**src/rtl/add_acc_pipe.sv**
```systemverilog
// Two-stage pipelined adder/accumulator with valid/ready handshakes, overflow flag and transaction counter.
// Define ADD_ACC_PIPE_SAT_EN to saturate the accumulator on overflow instead of wrapping.
module add_acc_pipe #(
  parameter int WIDTH = 4,
  parameter int ACC_W = 8,
  parameter int CNT_W = 16
) (
  input  logic             clk,
  input  logic             rst_n,
  input  logic             in_valid,
  output logic             in_ready,
  input  logic [WIDTH-1:0] in_a,
  input  logic [WIDTH-1:0] in_b,
  input  logic             in_mode,
  input  logic             acc_clr,
  output logic             out_valid,
  input  logic             out_ready,
  output logic [ACC_W-1:0] out_sum,
  output logic             out_ovf,
  output logic [CNT_W-1:0] op_count
);

  logic             w_adv;
  logic             w_accept;
  logic             w_acc_done;
  logic [WIDTH:0]   w_in_sum;
  logic [ACC_W-1:0] w_acc_base;
  logic [ACC_W:0]   w_acc_next;
  logic [ACC_W-1:0] w_acc_res;
  logic             w_acc_ovf;

  logic [WIDTH:0]   r_s1_sum;
  logic             r_s1_mode;
  logic             r_s1_valid;
  logic [ACC_W-1:0] r_acc;
  logic [ACC_W-1:0] r_out_sum;
  logic             r_out_ovf;
  logic             r_out_valid;
  logic [CNT_W-1:0] r_op_count;

  // The whole pipeline moves together; a held result freezes both stages.
  assign w_adv      = !r_out_valid || out_ready;
  assign w_accept   = in_valid && w_adv;
  assign w_acc_done = w_adv && r_s1_valid && r_s1_mode;
  assign w_in_sum   = {1'b0, in_a} + {1'b0, in_b};

  // A clear in the completing cycle takes effect before the add.
  assign w_acc_base = acc_clr ? '0 : r_acc;
  assign w_acc_next = {1'b0, w_acc_base} + (ACC_W+1)'(r_s1_sum);

  // NOTE: every output of a combinational block gets a default first so no latch is inferred.
  always_comb begin
    w_acc_res = w_acc_next[ACC_W-1:0];
    w_acc_ovf = w_acc_next[ACC_W];
`ifdef ADD_ACC_PIPE_SAT_EN
    if (w_acc_next[ACC_W]) begin
      w_acc_res = '1;
    end
`endif
  end

  // NOTE: sequential state uses non-blocking assignments so all registers update from pre-edge values.
  always_ff @(posedge clk or negedge rst_n) begin
    if (!rst_n) begin
      r_s1_sum    <= '0;
      r_s1_mode   <= 1'b0;
      r_s1_valid  <= 1'b0;
      r_out_valid <= 1'b0;
      r_out_sum   <= '0;
      r_out_ovf   <= 1'b0;
    end else if (w_adv) begin
      r_s1_valid  <= w_accept;
      if (w_accept) begin
        r_s1_sum  <= w_in_sum;
        r_s1_mode <= in_mode;
      end
      r_out_valid <= r_s1_valid;
      if (r_s1_valid) begin
        if (r_s1_mode) begin
          r_out_sum <= w_acc_res;
          r_out_ovf <= w_acc_ovf;
        end else begin
          r_out_sum <= ACC_W'(r_s1_sum);
          r_out_ovf <= 1'b0;
        end
      end
    end
  end

  always_ff @(posedge clk or negedge rst_n) begin
    if (!rst_n) begin
      r_acc <= '0;
    end else if (w_acc_done) begin
      r_acc <= w_acc_res;
    end else if (acc_clr) begin
      r_acc <= '0;
    end
  end

  always_ff @(posedge clk or negedge rst_n) begin
    if (!rst_n) begin
      r_op_count <= '0;
    end else if (w_accept) begin
      r_op_count <= r_op_count + 1'b1;
    end
  end

  assign in_ready  = w_adv;
  assign out_valid = r_out_valid;
  assign out_sum   = r_out_sum;
  assign out_ovf   = r_out_ovf;
  assign op_count  = r_op_count;

endmodule
```
**config.mk**
```make
export PLATFORM = asap7
export DESIGN_NAME = add_acc_pipe
export DESIGN_NICKNAME = d
export VERILOG_FILES = /design/src/rtl/add_acc_pipe.sv
export SDC_FILE = /design/constraint.sdc
export NUM_CORES = 1
export LEC_CHECK = 0
export BUFFER_PORTS_ARGS = -buffer_cell BUFx2_ASAP7_75t_R
export CAP_MARGIN = 20
export CORE_ASPECT_RATIO = 0.5
export CORE_MARGIN = 2
export CORE_UTILIZATION = 51
export CORNER = BC
export DETAILED_ROUTE_END_ITERATION = 8
export PLACE_DENSITY_LB_ADDON = 0.05
export SLEW_MARGIN = 20
export SYNTH_ARGS = -nofsm -noshare
export SYNTH_HDL_FRONTEND = slang
export SYNTH_SLANG_ARGS = --single-unit
```
**constraint.sdc**
```tcl
# times in ps, capacitances in fF
create_clock -name clk -period 450 [get_ports clk]
set_input_delay 90 -clock clk [delete_from_list [all_inputs] [get_ports clk]]
set_output_delay 90 -clock clk [all_outputs]
set_load 10 [all_outputs]
```
**asap7_excerpts/config.mk**
```make
# Some lines of asap7/config.mk
# A value set with ?= is a default, which the design's own settings replace.
export DONT_USE_CELLS          = *x1p*_ASAP7* *xp*_ASAP7*
export DONT_USE_CELLS          += SDF* ICG*
export IO_PLACER_H             ?= M4
export IO_PLACER_V             ?= M5
export MIN_ROUTING_LAYER       ?= M2
export MIN_CLK_ROUTING_LAYER   ?= M4
export MAX_ROUTING_LAYER       ?= M7
```
**asap7_excerpts/tech.lef**
```lef
# Some lines of asap7/lef/asap7_tech_1x_201209.lef
LAYER M1
  TYPE ROUTING ;
  DIRECTION VERTICAL ;
  PITCH 0.036 ;
  WIDTH 0.018 ;
END M1
LAYER M2
  TYPE ROUTING ;
  DIRECTION HORIZONTAL ;
  WIDTH 0.018 ;
  PITCH 0.045 0.036 ;
END M2
LAYER M3
  TYPE ROUTING ;
  DIRECTION VERTICAL ;
  PITCH 0.036 ;
  WIDTH 0.018 ;
END M3
LAYER M4
  TYPE ROUTING ;
  DIRECTION HORIZONTAL ;
  PITCH 0.048 ;
  WIDTH 0.024 ;
END M4
LAYER M5
  TYPE ROUTING ;
  DIRECTION VERTICAL ;
  PITCH 0.048 ;
  WIDTH 0.024 ;
END M5
LAYER M6
  TYPE ROUTING ;
  DIRECTION HORIZONTAL ;
  PITCH 0.064 ;
  WIDTH 0.032 ;
END M6
LAYER M7
  TYPE ROUTING ;
  DIRECTION VERTICAL ;
  PITCH 0.064 ;
  WIDTH 0.032 ;
  TYPE ROUTING ;
  DIRECTION VERTICAL ;
END M7
# Some lines of asap7/lef/asap7sc7p5t_28_R_1x_220121a.lef
SITE asap7sc7p5t
  CLASS CORE ;
  SIZE 0.054 BY 0.270 ;
END asap7sc7p5t
```
**asap7_excerpts/setRC.tcl**
```tcl
# Some lines of asap7/setRC.tcl
# Resistance in kohm and capacitance in fF, per um of wire. Final timing uses extracted values instead.
set_layer_rc -layer M2 -resistance 4.62311E-02 -capacitance 1.84542E-01
set_layer_rc -layer M3 -resistance 3.63251E-02 -capacitance 1.53955E-01
set_layer_rc -layer M4 -resistance 2.03083E-02 -capacitance 1.89434E-01
set_layer_rc -layer M5 -resistance 1.93005E-02 -capacitance 1.71593E-01
set_layer_rc -layer M6 -resistance 1.18619E-02 -capacitance 1.76146E-01
set_layer_rc -layer M7 -resistance 1.25311E-02 -capacitance 1.47030E-01
set_wire_rc -signal -resistance 3.23151E-02 -capacitance 1.73323E-01
set_wire_rc -clock -resistance 5.13971E-02 -capacitance 1.44549E-01
```
**asap7_excerpts/cells.lib**
```liberty
/* Excerpt of the cell library that the flow read, with its values unchanged. Cells: for some kinds
   of gate, the type with the most total area after synthesis (run 1). It also covers part of the
   worst setup path after layout (run 1). Delay tables are given for some arcs of that path. Units
   and nominal conditions, the same in each file, are given once. Other cells, attributes and tables
   are omitted. */
/* asap7/lib/NLDM/asap7sc7p5t_INVBUF_RVT_FF_nldm_220122.lib.gz */
library (asap7sc7p5t_INVBUF_RVT_FF_nldm_211120) {
  delay_model : table_lookup;
  capacitive_load_unit (1,ff);
  leakage_power_unit : "1pW";
  time_unit : "1ps";
  voltage_unit : "1V";
  nom_temperature : 0;
  nom_voltage : 0.77;
  operating_conditions (PVT_0P77V_0C) {
    process : 1;
    temperature : 0;
    voltage : 0.77;
  }
  lu_table_template (delay_template_7x7_x1) {
    variable_1 : input_net_transition;
    variable_2 : total_output_net_capacitance;
  }
  cell (BUFx2_ASAP7_75t_R) {
    area : 0.0729;
    pin (Y) {
      direction : output;
      function : "A";
      timing () {
        related_pin : "A";
        timing_sense : positive_unate;
        timing_type : combinational;
        cell_rise (delay_template_7x7_x1) {
          index_1 ("5, 10, 20, 40, 80, 160, 320");
          index_2 ("1.44, 2.88, 5.76, 11.52, 23.04, 46.08, 92.16");
          values ( \
            "12.833, 15.1458, 19.2469, 27.0069, 42.2618, 72.6543, 133.354", \
            "14.375, 16.6819, 20.7855, 28.5441, 43.7948, 74.1835, 134.892", \
            "17.1077, 19.4002, 23.4934, 31.2509, 46.5124, 76.8973, 137.61", \
            "20.8177, 23.184, 27.2907, 35.1222, 50.3904, 80.7705, 141.482", \
            "25.6039, 28.1015, 32.3042, 40.0777, 55.4388, 85.8452, 146.558", \
            "31.6728, 34.398, 38.8072, 46.5747, 61.8341, 92.0182, 152.527", \
            "38.4882, 41.6179, 46.4592, 54.3858, 69.8277, 100.137, 160.306" \
          );
        }
      }
    }
    pin (A) {
      direction : input;
      capacitance : 0.577042;
    }
  }
  cell (INVx1_ASAP7_75t_R) {
    area : 0.04374;
    leakage_power () {
      value : 32.6162;
    }
    pin (Y) {
      direction : output;
      function : "!A";
      timing () {
        related_pin : "A";
        timing_sense : negative_unate;
        timing_type : combinational;
        cell_rise (delay_template_7x7_x1) {
          index_1 ("5, 10, 20, 40, 80, 160, 320");
          index_2 ("0.72, 1.44, 2.88, 5.76, 11.52, 23.04, 46.08");
          values ( \
            "5.14806, 7.10554, 10.9386, 18.4988, 33.611, 63.8098, 124.057", \
            "6.61307, 8.77241, 12.5882, 20.1878, 35.2695, 65.3812, 125.717", \
            "8.68634, 11.5546, 16.0743, 23.6779, 38.7117, 68.7532, 129.057", \
            "11.5826, 15.3862, 21.4407, 30.6086, 45.8807, 76.0423, 136.01", \
            "15.5679, 20.7902, 28.861, 41.2033, 59.6935, 89.9615, 149.886", \
            "21.3729, 28.3053, 39.0587, 55.8996, 80.5968, 117.616, 178.899", \
            "30.1036, 39.2435, 53.6985, 75.924, 109.691, 159.007, 233.942" \
          );
        }
      }
    }
    pin (A) {
      direction : input;
      capacitance : 0.683716;
    }
  }
}
/* asap7/lib/NLDM/asap7sc7p5t_OA_RVT_FF_nldm_211120.lib.gz */
library (asap7sc7p5t_OA_RVT_FF_nldm_211120) {
  cell (OAI21x1_ASAP7_75t_R) {
    area : 0.11664;
    leakage_power () {
      value : 91.5746;
    }
    pin (Y) {
      direction : output;
      function : "(!A1 * !A2) + (!B)";
    }
    pin (A1) {
      direction : input;
      capacitance : 1.23921;
    }
    pin (A2) {
      direction : input;
      capacitance : 1.07892;
    }
    pin (B) {
      direction : input;
      capacitance : 1.37889;
    }
  }
}
/* asap7/lib/NLDM/asap7sc7p5t_SIMPLE_RVT_FF_nldm_211120.lib.gz */
library (asap7sc7p5t_SIMPLE_RVT_FF_nldm_250407) {
  lu_table_template (delay_template_7x7) {
    variable_1 : input_net_transition;
    variable_2 : total_output_net_capacitance;
  }
  cell (NOR2x1_ASAP7_75t_R) {
    area : 0.08748;
    pin (Y) {
      direction : output;
      function : "(!A * !B)";
      timing () {
        related_pin : "B";
        timing_sense : negative_unate;
        timing_type : combinational;
        cell_fall (delay_template_7x7) {
          index_1 ("5, 10, 20, 40, 80, 160, 320");
          index_2 ("0.72, 1.44, 2.88, 5.76, 11.52, 23.04, 46.08");
          values ( \
            "5.76459, 7.58798, 11.061, 17.8188, 31.1867, 57.8425, 111.108", \
            "7.09374, 9.07232, 12.5792, 19.3799, 32.7821, 59.4597, 112.744", \
            "8.81029, 11.4265, 15.6103, 22.5113, 35.9617, 62.696, 115.993", \
            "11.1162, 14.5169, 20.0074, 28.5541, 42.3803, 69.1332, 122.453", \
            "14.1667, 18.6409, 25.8586, 37.1815, 54.4579, 82.1005, 135.469", \
            "18.2503, 24.149, 33.5791, 48.4299, 71.3225, 106.142, 161.47", \
            "23.5388, 31.4111, 43.8414, 63.4648, 93.5587, 139.744, 209.659" \
          );
        }
      }
    }
    pin (A) {
      direction : input;
      capacitance : 1.08944;
    }
    pin (B) {
      direction : input;
      capacitance : 1.10419;
    }
  }
  cell (OR3x1_ASAP7_75t_R) {
    area : 0.08748;
    cell_leakage_power : 72.8067;
    leakage_power () {
      value : 72.8067;
    }
    pin (Y) {
      direction : output;
      function : "(A) + (B) + (C)";
    }
    pin (A) {
      direction : input;
      capacitance : 0.653695;
    }
    pin (B) {
      direction : input;
      capacitance : 0.613187;
    }
    pin (C) {
      direction : input;
      capacitance : 0.646268;
    }
  }
  cell (XNOR2x2_ASAP7_75t_R) {
    area : 0.16038;
    cell_leakage_power : 154.365;
    leakage_power () {
      value : 154.365;
    }
    pin (Y) {
      direction : output;
      function : "(A * B) + (!A * !B)";
    }
    pin (A) {
      direction : input;
      capacitance : 1.08224;
    }
    pin (B) {
      direction : input;
      capacitance : 1.01434;
    }
  }
}
/* asap7/lib/NLDM/asap7sc7p5t_SEQ_RVT_FF_nldm_220123.lib */
library (asap7sc7p5t_SEQ_RVT_FF_nldm_220123) {
  cell (DFFASRHQNx1_ASAP7_75t_R) {
    area : 0.37908;
    leakage_power () {
      value : 190.671;
    }
    pin (QN) {
      direction : output;
      function : "IQN";
    }
    pin (CLK) {
      direction : input;
      capacitance : 0.503152;
    }
    pin (D) {
      direction : input;
      capacitance : 0.623429;
    }
    pin (RESETN) {
      direction : input;
      capacitance : 0.802909;
    }
    pin (SETN) {
      direction : input;
      capacitance : 1.16446;
    }
    ff (IQN,IQNN) {
      clear : "!SETN";
      clocked_on : "CLK";
      next_state : "!D";
      preset : "!RESETN";
    }
  }
}
```
# [Word level (Yosys, flattened, before mapping)]
# Cells that the tools add are included.
[totals] output_inout_bits=27 in_bits=14 reg_bits=41 word_cells=22
[classes] n_reduce_logical=7 mux=4 addsub=3
[ops] operator="8-bit 2-to-1 mux" count=3
[ops] operator="16-bit by 1-bit adder with 16-bit output (second input constant)" count=1
[ops] operator="8-bit by 5-bit adder with 9-bit output" count=1
[ops] operator="4-bit by 4-bit adder with 5-bit output" count=1
[ops] operator="2-bit AND reduction" count=2
[ops] operator="1-bit logical AND" count=3
[ops] operator="1-bit zero test" count=1
[ops] operator="1-bit logical OR" count=1
[ops] operator="1-bit 2-to-1 mux" count=1

# [Longest topological paths before layout]
# Gate-level depths: netlist (run 1).
[logic_depth] depth_word=5 ltp_mapped=8 mapped_depth_nobuf=8

# [Worst setup path before layout (run 1)]
# OpenSTA, ideal clock, no wires.
[synth_timing] kind="input to register" start="in acc_clr" end="reg r_out_sum[4] (netlist: out_sum[4])" setup_time_ps=15.0 path_buffers=2 path_slack_ps=151.8 path_stages=8 t_required_ps=435.0 arrival_ps=283.2 cell_sequence="BUFx2 -> BUFx2 -> OR3x1 -> FAx1 -> AND4x1 -> AOI211x1 -> XNOR2x2 -> AO221x1"
[synth_via] elab_chain_cells=3
[synth_lines] item="start: declaration" line_no="15" source="input logic acc_clr,"
[synth_lines] item="8-bit 2-to-1 mux"
[synth_lines] item="8-bit by 5-bit adder with 9-bit output" line_no="49" source="assign w_acc_next = {1'b0, w_acc_base} + (ACC_W+1)'(r_s1_sum);"
[synth_lines] item="8-bit 2-to-1 mux" line_no="79" source="if (r_s1_mode) begin"
[synth_lines] item="end signal: assignment" line_no="80" source="r_out_sum <= w_acc_res;"
[synth_lines] item="end signal: assignment" line_no="83" source="r_out_sum <= ACC_W'(r_s1_sum);"
[synth_lines] item="end: declaration" line_no="36" source="logic [ACC_W-1:0] r_out_sum;"
# No other way between the ends.
# A chain may end at the register's enable or synchronous reset.

# [Final worst setup path (run 1)]
[layout_timing] start="in out_ready" end="out in_ready"
[layout_via] elab_chain_cells=1
[layout_lines] item="start: declaration" line_no="17" source="input logic out_ready,"
[layout_lines] item="1-bit logical OR" line_no="42" source="assign w_adv = !r_out_valid || out_ready;"
[layout_lines] item="end: declaration" line_no="11" source="output logic in_ready,"
# No other way between the ends.

# [Cells and area after synthesis (run 1), for the excerpt's cell types]
[synth_cell_usage] cell="DFFASRHQNx1" count=41 area_um2=15.542
[synth_cell_usage] cell="XNOR2x2" count=18 area_um2=2.887
[synth_cell_usage] cell="OAI21x1" count=14 area_um2=1.633
[synth_cell_usage] cell="INVx1" count=36 area_um2=1.575
[synth_cell_usage] cell="OR3x1" count=17 area_um2=1.487
[synth_cell_usage] cell="NOR2x1" count=16 area_um2=1.400
[synth_cell_usage] cell="BUFx2" count=10 area_um2=0.729
[synth_cell_usage] cell="other types (22)" count=87 area_um2=9.521
[synth_cell_usage] cell="all cells" count=239 area_um2=34.773

# [Worst setup path after layout (run 1), arc by arc]
# With extracted wires. A load is pins plus wire; the timer also models wire resistance, so a delay can differ from the table's value at that load.
[layout_launch] kind="input to output" input_arrival_ps=90.0
[layout_path_arcs] cell="BUFx2" arc="A->Y" edges="rise->rise" wire_delay_in_ps=0.1 input_transition_ps=0.2 fanout=2 load_fF=2.56 cell_delay_ps=13.0 t_out_ps=103.1
[layout_path_arcs] cell="NOR2x1" arc="B->Y" edges="rise->fall" wire_delay_in_ps=0.2 input_transition_ps=11.0 fanout=3 load_fF=2.49 cell_delay_ps=11.9 t_out_ps=115.2
[layout_path_arcs] cell="INVx1" arc="A->Y" edges="fall->rise" wire_delay_in_ps=0.1 input_transition_ps=21.3 fanout=12 load_fF=10.26 cell_delay_ps=35.4 t_out_ps=150.6
[layout_path_arcs] cell="BUFx2" arc="A->Y" edges="rise->rise" wire_delay_in_ps=0.9 input_transition_ps=66.0 fanout=1 load_fF=10.20 cell_delay_ps=35.8 t_out_ps=187.4
[layout_path_end] arrival_ps=188.7 t_required_ps=360.0 path_slack_ps=171.3

==> metrics.yaml, run 1 <==
status: "finished, final reports clean"
p_comb_frac: 0.480
power_frac_clock: 0.149
dieArea_um2: 154
core_area_um2: 65.8
drc: 0
fin_ws_ps: 171
fin_crit_sh: 0.619
post-cts-setup-buffers: 0
htreeDepth: 2
clkLatencyLatePin_ps: 43
overflow: 0
final-setup-viol-count: 0
grt_max_degree: 42
synth_top_area_share: 0.447
grt_pass1_vias: 2235
swShare: 0.466
final_cells: 359
vdd_drop_max_mv: 3.92
cts_tree: "done"
hpwl_um: 492
synth.area.top_cells: "DFFASRHQNx1 45%, XNOR2x2 8.3%, OAI21x1 4.7%, INVx1 4.5%, OR3x1 4.3%"
numCtsBuffers: 5
crit_type: "in2out"
p_leak_nw: 20.4
postRouteAntennaNets: 0
grt_pass1_wl_mm: 1.04
drt_iter0_markers: 45
maxCapViolations: 0
ctsResizeCount: 0
cts_sinks: 41
end_kind: "primary output"
totalWireLength_um: 634
fin_skew_ps: 2.67
vias: 2319
postCtsHoldBufs: 0
slowest_delay_ps: 36
fillers: 366
timing.fmax_ghz: 3.59
slew-limit-headroom: 0.543
place_area_um2: 39.9
drtPass1Iterations: 3
fin_crit_ps: 279
p_int_mw: 0.289
wire_per_inst_um: 1.77
gp_congestion: 0.536
syn2layout_area_growth_pct: 17.0
fin_nets: 334
tightestPinTransition_ps: 146
groute.usage.overall: 0.0514
p_seq_frac: 0.371
hold_viol_final: 0
n_antenna_cell: 0
initial_core_util: 0.528
critPathTopFamily: "buffers and inverters"
p_sw_mw: 0.252
cp-start-kind: "input port"
final_area_um2: 40.7
portBuffers: 40
critical_path_buf_inv_count: 3
crit_fanout: 12
placed_cells: 351
slew_violations: 0
drive_above_1_share: 0.309
yosysWarnings: 1
die_h_um: 9.84
die_x_um: 15.7
cts_root_buf: "BUFx4"
rows: 21
viasPerCell: 6.46
cp.arrival_ps: 189
post-place-ws_ps: 138
multi_input_area_um2: 16.9
synthDistinctLibCells: 29
synth_seq_cells: 41
register_area_um2: 15.5
critical_path.most_common_cell: "BUFx2"
final.setup.tns_ps: 0
synth.avg_cell_area_um2: 0.145
netlist_area_um2: 34.8
synth_top_area_cell: "DFFASRHQNx1"
synth_cells: 239
slowest_stage: "BUFx2"
clockBufferDepth: 2
crit_chain: "BUFx2 -> NOR2x1 -> INVx1 -> BUFx2"
final_cell_mix: "41 x BUFx2, 41 x DFFASRHQNx1, 41 x TIEHIx1, 36 x INVx1, 18 x XNOR2x2"
min_path_type: "reg2reg"
clk_pin_slew_ps: 18
ys_seq_area_frac: 0.447
rsz0062_at_grt: "no"
ioPinCount: 41
power-per-cell-area_nw_per_um2: 13300
utilization: 0.618
required_ps: 360
sequential cells by signal, summed over array words and instances, names as in the netlist:
register    flops
op_count       16
out_ovf         1
out_sum         8
out_valid       1
r_acc           8
r_s1_mode       1
r_s1_sum        5
r_s1_valid      1
per-stage QoR:
step                      hold slack [ps]  total power [mW]
final                                38.8             0.541
after global placement               38.8             0.463
after detailed placement             38.7             0.465
after CTS                            38.8             0.545
after global routing                 40.1             0.559
after floorplan                      37.3             0.418
synthesized netlist by cell type (all sizes together):
| cell | instances |
|---|---|
| AND2 | 13 |
| AND3 | 10 |
| AND4 | 3 |
| AND5 | 1 |
| AO21 | 10 |
| AO221 | 2 |
| AO222 | 1 |
| AO31 | 1 |
| AO32 | 2 |
| AOI21 | 5 |
| AOI211 | 2 |
| BUF | 10 |
| DFFASRHQN | 41 |
| FA | 4 |
| INV | 36 |
| NAND2 | 5 |
| NOR2 | 16 |
| OA21 | 4 |
| OA211 | 2 |
| OAI21 | 14 |
| OAI22 | 2 |
| OR2 | 8 |
| OR3 | 17 |
| OR4 | 4 |
| OR5 | 3 |
| TIEHI | 1 |
| XNOR2 | 19 |
| XOR2 | 3 |
kinds of logic (layout without fill, tap and decap cells):
group | count (synthesis) | count (layout) | synth area share
simple gates | 80 | 80 | 0.208
other cells | 1 | 41 | 0.00126
fa+ha+maj | 4 | 4 | 0.0235
xor+xnor | 22 | 22 | 0.102
buf+inv | 46 | 84 | 0.0662
compound gates | 45 | 45 | 0.153
flops | 41 | 41 | 0.447
path summary, 6_finish.rpt:
path                                start      endpoint  slack (ps)  depth (start not counted)
min in group asynchronous           rst_n    out_sum[5]          67                          1
worst min-delay path              out_ovf       out_ovf          39                          1
worst min register to register    out_ovf       out_ovf          39                          1
worst max-delay path            out_ready      in_ready         171                          4
worst max register to register  out_valid  op_count[15]         215                          5
max in group asynchronous           rst_n   op_count[9]         348                          1
power groups by stage:
stage	clock network, mW	registers (mW)	logic [mW]
final	0.0805	0.201	0.259
after detailed placement	0	0.204	0.261
after CTS	0.0821	0.201	0.262
after floorplan	0	0.193	0.226
after global placement	0	0.203	0.260
after global routing	0.0859	0.203	0.270
routing by layer:
metal	track usage	wire [um]	up-vias
M1	-	-	889
M2	0.109	236	1294
M3	0.0950	300	100
M4	0.0282	60	36
M5	0.0216	37	0
M6	0	0	0
M7	0	0	-
area by class of cell:
type	count	area share
clock buffers	6	0.0143
clock inverters	2	0.00430
inverters	36	0.0387
multi-input cells	151	0.415
flip-flops and latches	41	0.382
well taps	42	0.0301
tie cells	41	0.0441
repair buffers	40	0.0717
(Power assumes the default switching activity.)
==> run 2, diff against run 1 <==
Clock period 450 ps to 260 ps, I/O delays scaled along.
==> run 2 against run 1 <==
Against the previous run:
- sequential power rose by 72%
- global-route usage rose by 0.22 points
- clock power rose by 75%
- via count rose by 1.6%
- routed wire length rose by 3.6%
- final area rose by 1.1%
- sequential cell count did not move
- hold slack got worse by 10 ps
- power rose by 74%
- largest power group unchanged
==> metrics.yaml, run 2 (same netlist as run 1, synthesis figures left out) <==
power-per-cell-area_nw_per_um2: 22900
overflow: 0
vias: 2355
fin_crit_sh: 0.888
postRouteAntennaNets: 0
largest_register_ffs: 16
ioPinCount: 41
grt_pass1_vias: 2253
maxCapViolations: 0
timing.fmax_ghz: 4.33
cts_tree: "done"
p_comb_frac: 0.484
drc: 0
p_int_mw: 0.504
final_cell_mix: "41 x BUFx2, 41 x DFFASRHQNx1, 41 x TIEHIx1, 36 x INVx1, 18 x XNOR2x2"
drt_iter0_markers: 40
multi_input_area_um2: 16.9
cts_sinks: 41
rsz0062_at_grt: "no"
postCtsHoldBufs: 0
min_path_type: "in2reg"
htreeDepth: 2
utilization: 0.625
p_sw_mw: 0.438
ctsResizeCount: 0
die_h_um: 9.84
clk_pin_slew_ps: 19
slew-limit-headroom: 0.583
clkLatencyLatePin_ps: 43
rows: 21
wire_per_inst_um: 1.80
final_area_um2: 41.1
final.setup.tns_ps: 0
vdd_drop_max_mv: 7.13
power_frac_clock: 0.150
viasPerCell: 6.47
drive_above_1_share: 0.320
portBuffers: 40
fin_skew_ps: 2.52
required_ps: 208
finalPower_mw: 0.942
fin_crit_ps: 231
dieArea_um2: 154
fillers: 395
groute.usage.overall: 0.0537
die_x_um: 15.7
initial_core_util: 0.528
fin_nets: 339
crit_fanout: 11
swShare: 0.465
cp-start-kind: "flop"
tightestPinTransition_ps: 133
n_antenna_cell: 0
numCtsBuffers: 5
drtPass1Iterations: 2
cts_root_buf: "BUFx4"
place_area_um2: 40.4
register_area_um2: 15.5
final-setup-viol-count: 0
totalWireLength_um: 657
hold_viol_final: 0
grt_max_degree: 42
clockBufferDepth: 2
status: "finished, final reports clean"
gp_congestion: 0.532
crit_type: "reg2out"
p_seq_frac: 0.366
slew_violations: 0
syn2layout_area_growth_pct: 18.3
core_area_um2: 65.8
p_leak_nw: 20.8
hpwl_um: 514
post-cts-setup-buffers: 0
cp.arrival_ps: 179
end_kind: "primary output"
grt_pass1_wl_mm: 1.08
[run 2: changes by cell type in the layout (fill, tap and decap cells not counted)]
cell	change
BUFx3	+5
INVx3	+1
INVx4	-2
INVx5	+1
[run 2: critical path: stages (launching register included)]
cell and delay (ps):
DFFASRHQNx1 52, NOR2x1 18, INVx1 12, BUFx3 22, BUFx2 30
[run 2: final timing paths]
kind	from	to	slack (ps)	cells after the start
worst max-delay path	out_valid	in_ready	29	4
worst min-delay path	in_mode	r_s1_mode	29	3
worst max register to register	op_count[4]	op_count[15]	29	5
worst min register to register	out_sum[1]	out_sum[1]	39	1
max in group asynchronous	rst_n	op_count[14]	203	1
min in group asynchronous	rst_n	out_sum[3]	31	1
[run 2: power groups by stage]
stage / sequential [mW] / clock, mW / combinational [mW]
after detailed placement: 0.351 / 0 / 0.459
after global placement: 0.350 / 0 / 0.456
after global routing: 0.349 / 0.151 / 0.474
after CTS: 0.345 / 0.144 / 0.461
final: 0.345 / 0.141 / 0.456
after floorplan: 0.333 / 0 / 0.391
[run 2: layer usage]
layer	part of all wire	global-route usage	up-vias	routed length, um
M1	-	-	898	-
M2	0.37	0.111	1292	245
M3	0.47	0.103	128	312
M4	0.10	0.0310	37	68
M5	0.047	0.0189	0	31
M6	0	0	0	0
M7	0	0	-	0
[run 2: through the flow]
step                cells  setup WS (ps)  hold WS [ps]
global route          364           22.0          26.4
detailed placement    356           26.3          39.3
CTS                   364           27.6          28.4
floorplan             279           1.02          35.1
global placement      356           29.7          39.1
finish                364           29.2          28.9
[run 2: layout make-up]
type / count / area share
clock buffer: 6 / 0.0142
clock inverter: 2 / 0.00425
inverter: 36 / 0.0383
multi-input combinational: 151 / 0.410
sequential: 41 / 0.378
tap: 42 / 0.0298
tie: 41 / 0.0436
timing repair buffer: 45 / 0.0815
==> run 3, diff against run 2 <==
==> constraint.sdc (replaced) <==
# times in ps, capacitances in fF
create_clock -name clk -period 260 [get_ports clk]
set_input_delay 39 -clock clk [delete_from_list [all_inputs] [get_ports clk]]
set_output_delay 39 -clock clk [all_outputs]
set_load 10 [all_outputs]
==> run 3 against run 2 <==
Against the previous run:
- routed wire length shrank 0.91%
- sequential share of layout area stayed put
- cell count is the same
- via count hardly changed
- final area unchanged
- critical endpoint is now op_count[15]
- largest cell class unchanged
==> metrics.yaml, run 3 (same netlist as run 1, synthesis figures left out) <==
vdd_drop_max_mv: 7.17
grt_pass1_vias: 2249
drtPass1Iterations: 3
htreeDepth: 2
slowest_delay_ps: 53
wl_m4_um: 67
cts_sinks: 41
p_leak_nw: 20.8
final-setup-viol-count: 0
portBuffers: 40
postRouteAntennaNets: 0
critical_path.most_common_cell: "OR5x1"
post-cts-setup-buffers: 0
clockBufferDepth: 2
r2r_setup_slack_ps: 30
wl_m3_um: 307
cp.arrival_ps: 260
min_path_type: "in2reg"
final_cell_mix: "41 x BUFx2, 41 x DFFASRHQNx1, 41 x TIEHIx1, 36 x INVx1, 18 x XNOR2x2"
hp-start: "in_mode"
swShare: 0.465
power_frac_clock: 0.149
critPathTopFamily: "simple AND/OR/NAND/NOR gates"
status: "finished, final reports clean"
reg2reg_from: "op_count[4]"
required_ps: 290
tightestPinTransition_ps: 133
numCtsBuffers: 5
p_seq_frac: 0.366
initial_core_util: 0.528
fin_crit_ps: 230
n_antenna_cell: 0
end_kind: "flop"
groute.usage.overall: 0.0533
fin_crit_sh: 0.883
die_h_um: 9.84
slew-limit-headroom: 0.584
cp-start-kind: "flop"
rsz0062_at_grt: "no"
grt_max_degree: 42
hpwl_um: 511
utilization: 0.625
critical_path_buf_inv_count: 0
fillers: 378
dieArea_um2: 154
postCtsHoldBufs: 0
viasPerCell: 6.47
wire_per_inst_um: 1.79
post-place-ws_ps: 32.4
slowest_stage: "DFFASRHQNx1"
p_sw_mw: 0.438
hold_end: "r_s1_mode"
overflow: 0
slew_violations: 0
crit_chain: "OR4x1 -> OR5x1 -> OR5x1 -> OR3x1 -> XNOR2x1"
totalWireLength_um: 651
timing.fmax_ghz: 4.36
maxCapViolations: 0
fin_nets: 339
p_comb_frac: 0.485
core_area_um2: 65.8
cts_root_buf: "BUFx4"
drt_iter0_markers: 38
reg2reg_to: "op_count[15]"
vias: 2354
clk_pin_slew_ps: 19
worstHoldPathCells: 3
m2_length_um: 243
fin_ws_ps: 30.5
power-per-cell-area_nw_per_um2: 22900
cts_tree: "done"
r2r_cells: 5
hold_viol_final: 0
grt_pass1_wl_mm: 1.07
die_x_um: 15.7
crit_fanout: 5
ctsResizeCount: 0
clkLatencyLatePin_ps: 43
p_int_mw: 0.504
drive_above_1_share: 0.320
syn2layout_area_growth_pct: 18.3
gp_congestion: 0.525
largest_register_ffs: 16
final.setup.tns_ps: 0
fin_skew_ps: 2.50
crit_type: "reg2reg"
drc: 0
rows: 21
ioPinCount: 41
-- run 3: cell counts in the layout (fill, tap and decap cells not counted) --
Identical to the previous run, type by type.
-- run 3: final cells by class --
| type | instances | area [um^2] | share of cell area |
|---|---|---|---|
| flip-flops and latches | 41 | 15.5 | 0.378 |
| inverters | 36 | 1.57 | 0.0383 |
| clock inverters | 2 | 0.175 | 0.00425 |
| repair buffers | 45 | 3.35 | 0.0815 |
| well taps | 42 | 1.22 | 0.0298 |
| clock buffers | 6 | 0.583 | 0.0142 |
| multi-input cells | 151 | 16.9 | 0.410 |
| tie cells | 41 | 1.79 | 0.0436 |
-- run 3: worst min-delay path: cells and delay by family --
family / cells / cell delay, ps
buffers and inverters: 1 / 10
AOI/OAI and AO/OA: 1 / 12
and+or+nand+nor: 1 / 10
-- run 3: worst max path at each step --
stage / slack, ps / cells after the start / endpoint / from
3_3_place_gp: 36 / 5 / op_count[15] / op_count[4]
4_1_cts: 30 / 5 / op_count[15] / op_count[4]
6_report: 30 / 5 / op_count[15] / op_count[4]
2_1_floorplan: 13 / 8 / out_sum[4] / acc_clr
5_1_grt: 25 / 5 / op_count[15] / op_count[4]
3_5_place_dp: 32 / 5 / op_count[15] / op_count[4]
-- run 3: power groups by stage --
stage          logic, mW  clock network [mW]  registers, mW
2_1_floorplan      0.391                   0          0.333
3_3_place_gp       0.457                   0          0.349
3_5_place_dp       0.459                   0          0.351
4_1_cts            0.461               0.145          0.345
5_1_grt            0.475               0.152          0.350
6_report           0.457               0.140          0.345
-- run 3: through the flow --
stage	total power [mW]	cells	hold slack, ps	cell area [um^2]
2_1_floorplan	0.724	279	22.1	36.5
3_3_place_gp	0.807	356	38.7	40.4
3_5_place_dp	0.810	356	39.1	40.4
4_1_cts	0.950	364	14.7	41.1
5_1_grt	0.977	364	13.0	41.1
6_report	0.942	364	15.7	41.1
-- run 3: metal layers --
metal,share of wire,track usage
M7,0,0
M6,0,0
M5,0.049,0.0202
M4,0.10,0.0295
M3,0.47,0.104
M2,0.37,0.108
